===== config.mk =====
export PLATFORM = asap7
export DESIGN_NAME = warp_scheduler
export DESIGN_NICKNAME = d
export VERILOG_FILES = /design/src/rtl/gpu_pkg.sv /design/src/rtl/rr_arbiter.sv /design/src/rtl/warp_scheduler.sv
export SDC_FILE = /design/constraint.sdc
export NUM_CORES = 1
export LEC_CHECK = 0
export ABC_CLOCK_PERIOD_IN_PS = 1360
export BUFFER_PORTS_ARGS = -buffer_cell BUFx4_ASAP7_75t_R
export CORE_MARGIN = 0.5
export CORE_UTILIZATION = 45
export CORNER = WC
export DETAILED_ROUTE_END_ITERATION = 7
export PLACE_DENSITY = 0.65
export SETUP_SLACK_MARGIN = 5.0
export SLEW_MARGIN = 10
export SYNTH_ARGS = -nofsm -noshare
export SYNTH_HDL_FRONTEND = slang
export SYNTH_SLANG_ARGS = --single-unit

===== constraint.sdc =====
# times in ps, capacitances in fF
create_clock -name clk -period 1360 [get_ports clk]
set_input_delay 68 -clock clk [delete_from_list [all_inputs] [get_ports clk]]
set_output_delay 68 -clock clk [all_outputs]
set_load 1 [all_outputs]

===== src/rtl/gpu_pkg.sv =====
// Shared GPU types: per-warp scheduler state and the instruction memory address.
package gpu_pkg;

    localparam int IMEM_ADDR_W = 8;

    typedef logic [IMEM_ADDR_W-1:0] instruction_memory_address_t;

    typedef enum logic [2:0] {
        WARP_IDLE,
        WARP_FETCH,
        WARP_READY,
        WARP_EXEC,
        WARP_HALTED
    } warp_state_t;

endpackage


===== src/rtl/rr_arbiter.sv =====
// Round-robin pick of one requester, searching upward from pointer with wrap.
// Latency: combinational. Backpressure: grant_enable low forces grant to 0.
// Owner of fairness only; the caller advances the pointer after a grant is consumed.
module rr_arbiter #(
    parameter int N  = 4,
    parameter int IW = (N > 1) ? $clog2(N) : 1
) (
    input  logic [N-1:0]  req,
    input  logic [IW-1:0] pointer,
    input  logic          grant_enable,
    output logic [IW-1:0] grant
);

    int idx;

    // Walk offsets from far to near so the requester closest to the pointer wins.
    always_comb begin
        grant = '0;
        idx   = 0;
        if (grant_enable) begin
            for (int i = N - 1; i >= 0; i--) begin
                idx = int'(pointer) + i;
                if (idx >= N) idx = idx - N;
                if (req[idx]) grant = IW'(idx);
            end
        end
    end

endmodule


===== src/rtl/warp_scheduler.sv =====
// Per-warp fetch/issue/complete sequencing with a single round-robin issue port.
// Latency: start->fetch_valid 1, fetch_ready->issue_valid 1, complete->fetch_valid 1 cycle.
// Backpressure: issue_ready low freezes the offered warp/pc in a hold register.
module warp_scheduler
    import gpu_pkg::*;
#(
    parameter int   WARPS_PER_CORE = 4,
    parameter int   PC_WIDTH       = IMEM_ADDR_W,
    localparam int  WID            = (WARPS_PER_CORE > 1) ? $clog2(WARPS_PER_CORE) : 1,
    localparam int  NW             = $clog2(WARPS_PER_CORE + 1)
) (
    input  logic                                     clk,
    input  logic                                     reset,
    input  logic                                     start,
    input  logic [PC_WIDTH-1:0]                      start_pc,
    input  logic [NW-1:0]                            num_warps,
    output logic                                     done,
    output logic [WARPS_PER_CORE-1:0]                fetch_valid,
    output logic [WARPS_PER_CORE-1:0][PC_WIDTH-1:0]  fetch_pc,
    input  logic [WARPS_PER_CORE-1:0]                fetch_ready,
    input  logic [WARPS_PER_CORE-1:0]                fetch_is_halt,
    output logic                                     issue_valid,
    output logic [WID-1:0]                           issue_warp,
    output logic [PC_WIDTH-1:0]                      issue_pc,
    input  logic                                     issue_ready,
    input  logic                                     complete_valid,
    input  logic [WID-1:0]                           complete_warp,
    input  logic [PC_WIDTH-1:0]                      complete_next_pc,
    output logic [WARPS_PER_CORE-1:0]                warp_active,
    output logic [31:0]                              issue_count,
    output logic                                     protocol_error
);

    warp_state_t               state_q [WARPS_PER_CORE];
    warp_state_t               state_d [WARPS_PER_CORE];
    logic [PC_WIDTH-1:0]       pc_q    [WARPS_PER_CORE];
    logic [PC_WIDTH-1:0]       pc_d    [WARPS_PER_CORE];

    logic [WID-1:0]            rr_ptr;
    logic [WID-1:0]            hold_warp;
    logic                      hold_vld;
    logic [WID-1:0]            grant;
    logic [WID-1:0]            sel_warp;
    logic [WARPS_PER_CORE-1:0] ready_vec;
    logic                      all_halted;
    logic                      cmpl_hit;
    logic                      start_acc;
    logic                      handshake;
    logic [NW-1:0]             nw_eff;

    assign nw_eff = (int'(num_warps) > WARPS_PER_CORE) ? NW'(WARPS_PER_CORE) : num_warps;

    always_comb begin
        ready_vec   = '0;
        warp_active = '0;
        fetch_valid = '0;
        fetch_pc    = '0;
        all_halted  = 1'b1;
        cmpl_hit    = 1'b0;
        for (int w = 0; w < WARPS_PER_CORE; w++) begin
            ready_vec[w]   = (state_q[w] == WARP_READY);
            fetch_valid[w] = (state_q[w] == WARP_FETCH);
            warp_active[w] = (state_q[w] == WARP_FETCH) || (state_q[w] == WARP_READY) ||
                             (state_q[w] == WARP_EXEC);
            if (state_q[w] == WARP_FETCH) fetch_pc[w] = pc_q[w];
            if (state_q[w] != WARP_HALTED) all_halted = 1'b0;
            // An out-of-range complete_warp never matches, so it is flagged below.
            if (complete_valid && state_q[w] == WARP_EXEC && complete_warp == WID'(w))
                cmpl_hit = 1'b1;
        end
    end

    rr_arbiter #(
        .N  (WARPS_PER_CORE),
        .IW (WID)
    ) u_rr_arbiter (
        .req          (ready_vec),
        .pointer      (rr_ptr),
        .grant_enable (~hold_vld),
        .grant        (grant)
    );

    assign sel_warp    = hold_vld ? hold_warp : grant;
    assign issue_valid = hold_vld | (|ready_vec);
    assign handshake   = issue_valid & issue_ready;
    assign start_acc   = start & ~(|warp_active);

    always_comb begin
        issue_warp = '0;
        issue_pc   = '0;
        if (issue_valid) begin
            issue_warp = sel_warp;
            for (int w = 0; w < WARPS_PER_CORE; w++)
                if (sel_warp == WID'(w)) issue_pc = pc_q[w];
        end
    end

    always_comb begin
        for (int w = 0; w < WARPS_PER_CORE; w++) begin
            state_d[w] = state_q[w];
            pc_d[w]    = pc_q[w];
            if (start_acc) begin
                if (w < int'(nw_eff)) begin
                    state_d[w] = WARP_FETCH;
                    pc_d[w]    = start_pc;
                end else begin
                    state_d[w] = WARP_HALTED;
                end
            end else begin
                case (state_q[w])
                    WARP_FETCH:
                        if (fetch_ready[w])
                            state_d[w] = fetch_is_halt[w] ? WARP_HALTED : WARP_READY;
                    WARP_READY:
                        if (handshake && sel_warp == WID'(w)) state_d[w] = WARP_EXEC;
                    WARP_EXEC:
                        if (complete_valid && complete_warp == WID'(w)) begin
                            state_d[w] = WARP_FETCH;
                            pc_d[w]    = complete_next_pc;
                        end
                    default: ;
                endcase
            end
        end
    end

    always_ff @(posedge clk or negedge reset) begin
        if (!reset) begin
            for (int w = 0; w < WARPS_PER_CORE; w++) begin
                state_q[w] <= WARP_IDLE;
                pc_q[w]    <= '0;
            end
            done           <= 1'b0;
            issue_count    <= '0;
            protocol_error <= 1'b0;
            rr_ptr         <= '0;
            hold_vld       <= 1'b0;
            hold_warp      <= '0;
        end else begin
            for (int w = 0; w < WARPS_PER_CORE; w++) begin
                state_q[w] <= state_d[w];
                pc_q[w]    <= pc_d[w];
            end
            if (start_acc) begin
                done           <= 1'b0;
                issue_count    <= '0;
                protocol_error <= 1'b0;
                rr_ptr         <= '0;
                hold_vld       <= 1'b0;
            end else begin
                done <= all_halted;
                if (complete_valid && !cmpl_hit) protocol_error <= 1'b1;
                if (handshake) begin
                    hold_vld <= 1'b0;
                    rr_ptr   <= (int'(sel_warp) == WARPS_PER_CORE - 1) ? '0 : sel_warp + WID'(1);
                    if (issue_count != '1) issue_count <= issue_count + 32'd1;
                end else if (issue_valid && !hold_vld) begin
                    // Freeze the offer so a newly READY warp cannot displace it.
                    hold_vld  <= 1'b1;
                    hold_warp <= grant;
                end
            end
        end
    end

endmodule


==> results of run 1 <==
-- state kept, by name, summed over array words and instances, names as in the netlist --
| name | cells |
|---|---|
| issue_count | 32 |
| pc_q | 32 |
| state_q | 12 |
| hold_warp | 2 |
| rr_ptr | 2 |
| done | 1 |
| hold_vld | 1 |
| protocol_error | 1 |
-- layout make-up --
| class | instances | share of cell area |
|---|---|---|
| Sequential cell | 83 | 0.326 |
| Clock buffer | 13 | 0.0152 |
| Tie cell | 83 | 0.0376 |
| Multi-Input combinational cell | 414 | 0.432 |
| Tap cell | 96 | 0.0290 |
| Inverter | 67 | 0.0305 |
| Timing Repair Buffer | 123 | 0.128 |
| Clock inverter | 1 | 0.000906 |
-- power groups by stage --
stage	combinational (mW)	sequential, mW	clock, mW
finish	0.217	0.121	0.0340
global route	0.227	0.124	0.0362
CTS	0.217	0.121	0.0345
detailed placement	0.216	0.123	0
global placement	0.215	0.122	0
floorplan	0.163	0.114	0
-- synth_stat cells, types with 2 or more instances --
library cell	count	area (um^2)
DFFASRHQNx1	83	31.5
INVx1	66	2.89
NAND2x1	54	4.72
NOR2x1	54	4.72
AND2x2	48	4.20
AO21x1	40	3.50
BUFx2	35	2.55
OR3x1	34	2.97
OA21x2	30	3.06
AND3x1	28	2.45
AOI21x1	21	2.45
OAI21x1	14	1.63
OR4x1	14	1.43
OR2x2	13	1.14
AO221x1	9	1.31
XNOR2x2	9	1.44
OA211x2	8	0.933
AND4x1	7	0.714
AO32x1	3	0.350
OA31x2	3	0.656
OR5x1	3	0.350
AO211x2	2	0.467
AO31x2	2	0.467
AO33x2	2	0.292
AOI211x1	2	0.350
AOI221x1	2	0.408
AOI22x1	2	0.292
NOR3x1	2	0.321
OA33x2	2	0.292
OAI22x1	2	0.292
OR4x2	2	0.233
-- worst max-delay path, delay by kind of cell (launching register included) --
family	cells	cell delay (ps)
and+or+nand+nor	3	262
buffers and inverters	3	161
DFF	1	136
AOI/OAI and AO/OA	3	117
-- cells by family (layout without fill, tap and decap cells) --
family	Yosys count	count (layout)	share of synthesized area
simple gates	260	260	0.297
compound gates	145	145	0.215
buf+inv	102	204	0.0698
flops	83	83	0.399
xor+xnor	9	9	0.0183
other cells	1	83	0.000555
-- final timing paths --
check | endpoint | slack [ps] | cells past startpoint | start
max reg2reg | issue_count[31]$_DFFE_PN0P_ | 649 | 7 | state_q[2]$_DFFE_PN0P_
max | issue_pc[2] | 519 | 9 | state_q[11]$_DFFE_PN0P_
max in group asynchronous | rr_ptr[0]$_DFFE_PN0P_ | 1134 | 3 | reset
min | hold_vld$_DFFE_PN0P_ | 7 | 3 | issue_ready
min reg2reg | hold_warp[1]$_DFFE_PN0P_ | 90 | 1 | hold_warp[1]$_DFFE_PN0P_
min in group asynchronous | issue_count[31]$_DFFE_PN0P_ | 20 | 2 | reset
-- through the flow --
stage	area (um^2)	util	total power, mW	hold WS (ps)	std cells
6_report	96.6	0.565	0.372	7.18	880
5_1_grt	96.6	0.565	0.387	1.27	880
4_1_cts	96.5	0.565	0.373	0.428	879
3_5_place_dp	94.9	0.556	0.339	88.5	865
3_3_place_gp	94.9	0.556	0.337	88.0	865
2_1_floorplan	82.3	-	0.277	39.8	682
-- what timing repair did --
item / in CTS / in global routing
hold endpoints to repair: 0 / 2
hold buffers: 0 / 1
gates resized for setup: 0 / 0
-- routing by layer --
| layer | part of all wire | global-route usage | vias to the layer above |
|---|---|---|---|
| M3 | 0.47 | 0.206 | 404 |
| M2 | 0.39 | 0.268 | 3321 |
| M5 | 0.034 | 0.0324 | 0 |
| M1 | - | - | 2308 |
| M7 | 0 | 0 | - |
| M6 | 0 | 0 | 0 |
| M4 | 0.10 | 0.0255 | 84 |
==> flow_summary.ini, run 1 <==
[timing]
hold_viol = 0
clock_skew_ps = 6.18
slew_viol_final = 0
setup_violations = 0
fin_crit_sh = 0.618
fin_setup_tns_ps = 0
fmax_mhz = 1190
fin_crit_ps = 841
slew_headroom = 0.271
fin_ws_ps = 519
worstMarginPinSlew_ps = 233
rsz0062_at_grt = false

[yosys]
ys.flop_type = DFFASRHQNx1
async_reset_ff_frac = 1.00
synth.distinct_cells = 35
syn_avg_cell_area_um2 = 0.131
yosysSeqAreaShare = 0.399
yosysWarnings = 1
synth_area_um2 = 78.8
ys_seq_elements = 83
syn_inst = 600

[clock_tree]
h-tree-depth = 3
numCtsBuffers = 9
clock_latency_ps = 93
clk_pin_slew_ps = 35
cts.sinks = 83
cts_tree = done
clockBufferDepth = 2
root_buffer = BUFx4
cts_setup_buffers = 0

[placed_design]
dp_hpwl_um = 1340
place.gp.congestion = 0.604
portBuffers = 118
pre_cts_ws_ps = 633

[route]
finalWirelength_um = 1740
dr_wl_m4_um = 177
m3RoutedLength_um = 826
wl_m2_um = 679
drtPass1Iterations = 4
num_vias = 6117
post_drt_via_cell_ratio = 6.95
drt_iter0_drc = 194
wire_per_inst_um = 1.98
drc = 0
route.antenna.remaining_nets = 0

[pwr]
p_seq_frac = 0.326
ir_drop_mv = 1.13
powerDensity_nw_per_um2 = 3860
combPwrFrac = 0.583
cellLeakagePower_nw = 1100
p_int_mw = 0.225
sw_frac_of_total = 0.394
p_switching_mw = 0.147
pwr-share-clk = 0.091

[worst_setup_path]
arrival_ps = 773
critPathMaxFanout = 12
worstPathCellList = INVx1, OR4x1, AOI221x1, OR3x1, INVx2, AND2x2, AO221x1, AOI21x1, BUFx4
slowest_stage = DFFASRHQNx1
required_ps = 1292
slowest_delay_ps = 136
worstSetupStartpointType = register
end_kind = output port
crit_type = reg -> out

[final_layout]
area_growth_pct = 22.6
final_cell_mix = BUFx4, DFFASRHQNx1, TIEHIx1
multi_input_comb_area_um2 = 41.8
seqCellArea_um2 = 31.5
final_common_cell = BUFx4
diodes = 0
nets = 815
nFillCells = 981
drive_above_1_share = 0.333

[global_routing]
grt_max_degree = 50
grt_first_pass_wirelength_um = 2740
gr-usage-all-layers = 0.108
grt_pass1_vias = 5543
grt_overflow_total = 0

[die]
die_w_um = 14.2
initial_core_util = 0.461
boundaryPins = 119
dieArea_um2 = 202
rows = 48
die_y_um = 14.2
core_area_um2 = 171

[min_path]
hold_class = in -> reg

[flow_run]
maxCapViolCount = 0

[outcome]
outcome = completed
No activity file was read; power rests on OpenSTA's default activity.
==> run 2: changes to the inputs <==
--- a/config.mk
+++ b/config.mk
@@ -5,13 +5,14 @@
 export SDC_FILE = /design/constraint.sdc
 export NUM_CORES = 1
 export LEC_CHECK = 0
-export ABC_CLOCK_PERIOD_IN_PS = 1360
+export ABC_AREA = 1
+export ABC_CLOCK_PERIOD_IN_PS = 785
 export BUFFER_PORTS_ARGS = -buffer_cell BUFx4_ASAP7_75t_R
 export CORE_MARGIN = 0.5
 export CORE_UTILIZATION = 45
 export CORNER = WC
 export DETAILED_ROUTE_END_ITERATION = 7
-export PLACE_DENSITY = 0.65
+export PLACE_DENSITY = 0.64
 export SETUP_SLACK_MARGIN = 5.0
 export SLEW_MARGIN = 10
 export SYNTH_ARGS = -nofsm -noshare
==> constraint.sdc (replaced) <==
# times in ps, capacitances in fF
create_clock -name clk -period 785 [get_ports clk]
set_input_delay 39.25 -clock clk [delete_from_list [all_inputs] [get_ports clk]]
set_output_delay 39.25 -clock clk [all_outputs]
set_load 1 [all_outputs]
==> run 2 against run 1 <==
  * First-iteration DRC count is 51% lower
  * Wire length is 17% higher
  * Synthesized cell count increased by 28%
  * Sequential share of layout area is 5.3 points lower
  * Via count grew 17%
  * Flip-flop and latch count unchanged
  * Register-to-register slack lost 540 ps
==> flow_summary.ini, run 2 <==
[yosys]
synth.most_common_cell = INVx1
syn_avg_cell_area_um2 = 0.125
syn_inst = 768
synth_top_area_cell = DFFASRHQNx1
synth_area_leaders = DFFASRHQNx1, OAI21x1, NOR2x1
async_reset_ff_frac = 1.00
yosysWarnings = 1
netlist_top_cells_count = INVx1, DFFASRHQNx1, NOR2x1
ys_seq_elements = 83
yosys.area.top_type_share = 0.328
synth_area_um2 = 95.9
ys.flop_type = DFFASRHQNx1
yosysSeqAreaShare = 0.328
synth.distinct_cells = 40

[global_routing]
gr-usage-all-layers = 0.104
grt_pass1_vias = 6588
grt_max_degree = 62
grt_first_pass_wirelength_um = 3230
grt_overflow_total = 0

[worst_setup_path]
critPathTopFamily = buffers and inverters
crit_cells = 14
slowest_stage = DFFASRHQNx1
worstPathCellList = BUFx4f, INVx4, AOI21x1, NOR2x1, NAND2x1, NAND2x1, INVx1, OAI21x1, AOI21x1, INVx2, NOR3x2, NAND2x1, AOI21x1, BUFx4
r2r_end = state_q[8]$_DFFE_PN0P_
r2r_slack_ps = 108
worstSetupStartpointType = register
crit_buf_inv = 5
crit_type = reg -> out
arrival_ps = 708
end_kind = output port
worstSetupStartpoint = rr_ptr[0]$_DFFE_PN0P_
r2r_cells = 15
critPathCapture = issue_pc[2]
critPathMaxFanout = 13
required_ps = 746
slowest_delay_ps = 91
r2r-start = rr_ptr[0]$_DFFE_PN0P_

[die]
die_y_um = 15.6
initial_core_util = 0.461
boundaryPins = 119
core_area_um2 = 208
rows = 53
dieArea_um2 = 243
die_w_um = 15.6

[route]
wl_m2_um = 787
dr_wl_m4_um = 165
num_vias = 7179
finalWirelength_um = 2050
route.antenna.remaining_nets = 0
drtPass1Iterations = 4
drc = 0
wire_per_inst_um = 1.89
post_drt_via_cell_ratio = 6.62
m3RoutedLength_um = 1030
highest_layer = M5
drt_iter0_drc = 96

[final_layout]
final_cell_mix = BUFx4, INVx1, DFFASRHQNx1, TIEHIx1, NOR2x1
diodes = 0
area_growth_pct = 20.1
top_regs = issue_count (32), pc_q (32), state_q (12)
final_common_cell = BUFx4
nFillCells = 1240
final_cells = 1084
drive_above_1_share = 0.306
utilization = 0.554
nets = 1007

[clock_tree]
h-tree-depth = 3
root_buffer = BUFx4
cts_tree = done
numCtsBuffers = 9
clock_latency_ps = 97
clk_pin_slew_ps = 46
cts.sinks = 83
clockBufferDepth = 2

[timing]
fmax_mhz = 1340
setup_violations = 0
worstMarginPinSlew_ps = 241
slew_viol_final = 0
slew_headroom = 0.246
hold_viol = 0
fin_crit_sh = 0.951
fin_setup_tns_ps = 0
fin_crit_ps = 747
rsz0062_at_grt = false
clock_skew_ps = 7.87

[placed_design]
portBuffers = 118
place.gp.congestion = 0.585
dp_hpwl_um = 1610
dp.cells = 1052

[pwr]
powerDensity_nw_per_um2 = 6530
cellLeakagePower_nw = 1390
ir_drop_mv = 2.43

[min_path]
hold_class = in -> async

[flow_run]
maxCapViolCount = 0

[outcome]
outcome = completed
-- run 2: metrics by stage --
stage                     hold slack, ps  power, mW  worst slack [ps]  area (um^2)
after global routing                2.54      0.786              5.17          115
after detailed placement            85.2      0.674               110          112
after CTS                           4.61      0.740              7.61          114
after floorplan                     11.0      0.582               195         99.5
after global placement              86.7      0.673               108          112
final                               3.00      0.752              38.2          115
-- run 2: repair_timing --
action,4_1_cts,5_1_grt
hold endpoints to repair,61,0
pin swaps,0,4
hold buffers,2,0
resized for setup,1,1
cloned,0,1
setup endpoints to repair,7,8
setup buffers,2,11
-- run 2: report_power, final --
part / leakage (nW) / total [mW] / switching (mW) / internal (mW)
logic: 1180 / 0.527 / 0.306 / 0.219
registers: 175 / 0.161 / 0.0306 / 0.130
clock network: 30.9 / 0.0645 / 0.0396 / 0.0248
total: 1390 / 0.752 / 0.376 / 0.375
-- run 2: cell families (layout without fill, tap and decap cells) --
family          after synthesis  in the layout  synth area share
xor+xnor                     15             15            0.0252
buf+inv                     165            292             0.103
other cells                   1             83          0.000456
simple gates                292            292             0.307
flops                        83             83             0.328
compound gates              212            213             0.237
-- run 2: metal layers --
layer | vias to the layer above | GRT usage
M7 | - | 0
M6 | 0 | 0
M5 | 0 | 0.0234
M4 | 90 | 0.0256
M3 | 357 | 0.217
M2 | 3929 | 0.241
M1 | 2803 | -
-- run 2: how the worst min path moves through the flow --
stage	endpoint	from	slack [ps]	cells after the start
4_1_cts	pc_q[23]$_DFFE_PN0P_	reset	5	2
5_1_grt	pc_q[23]$_DFFE_PN0P_	reset	3	2
3_5_place_dp	issue_count[4]$_DFFE_PN0P_	issue_count[4]$_DFFE_PN0P_	85	1
2_1_floorplan	done$_DFF_PN0_	reset	11	0
6_report	pc_q[23]$_DFFE_PN0P_	reset	3	2
3_3_place_gp	issue_count[4]$_DFFE_PN0P_	issue_count[4]$_DFFE_PN0P_	87	1
-- run 2: cell type report --
type                    instances  area (um^2)  share of cell area
clock buffers                  10         1.12             0.00975
well taps                     106         3.09              0.0268
multi-input cells             520         54.6               0.474
repair buffers                145         14.2               0.124
tie cells                      83         3.63              0.0315
flip-flops and latches         83         31.5               0.273
clock inverters                 6        0.875             0.00759
inverters                     131         6.14              0.0533
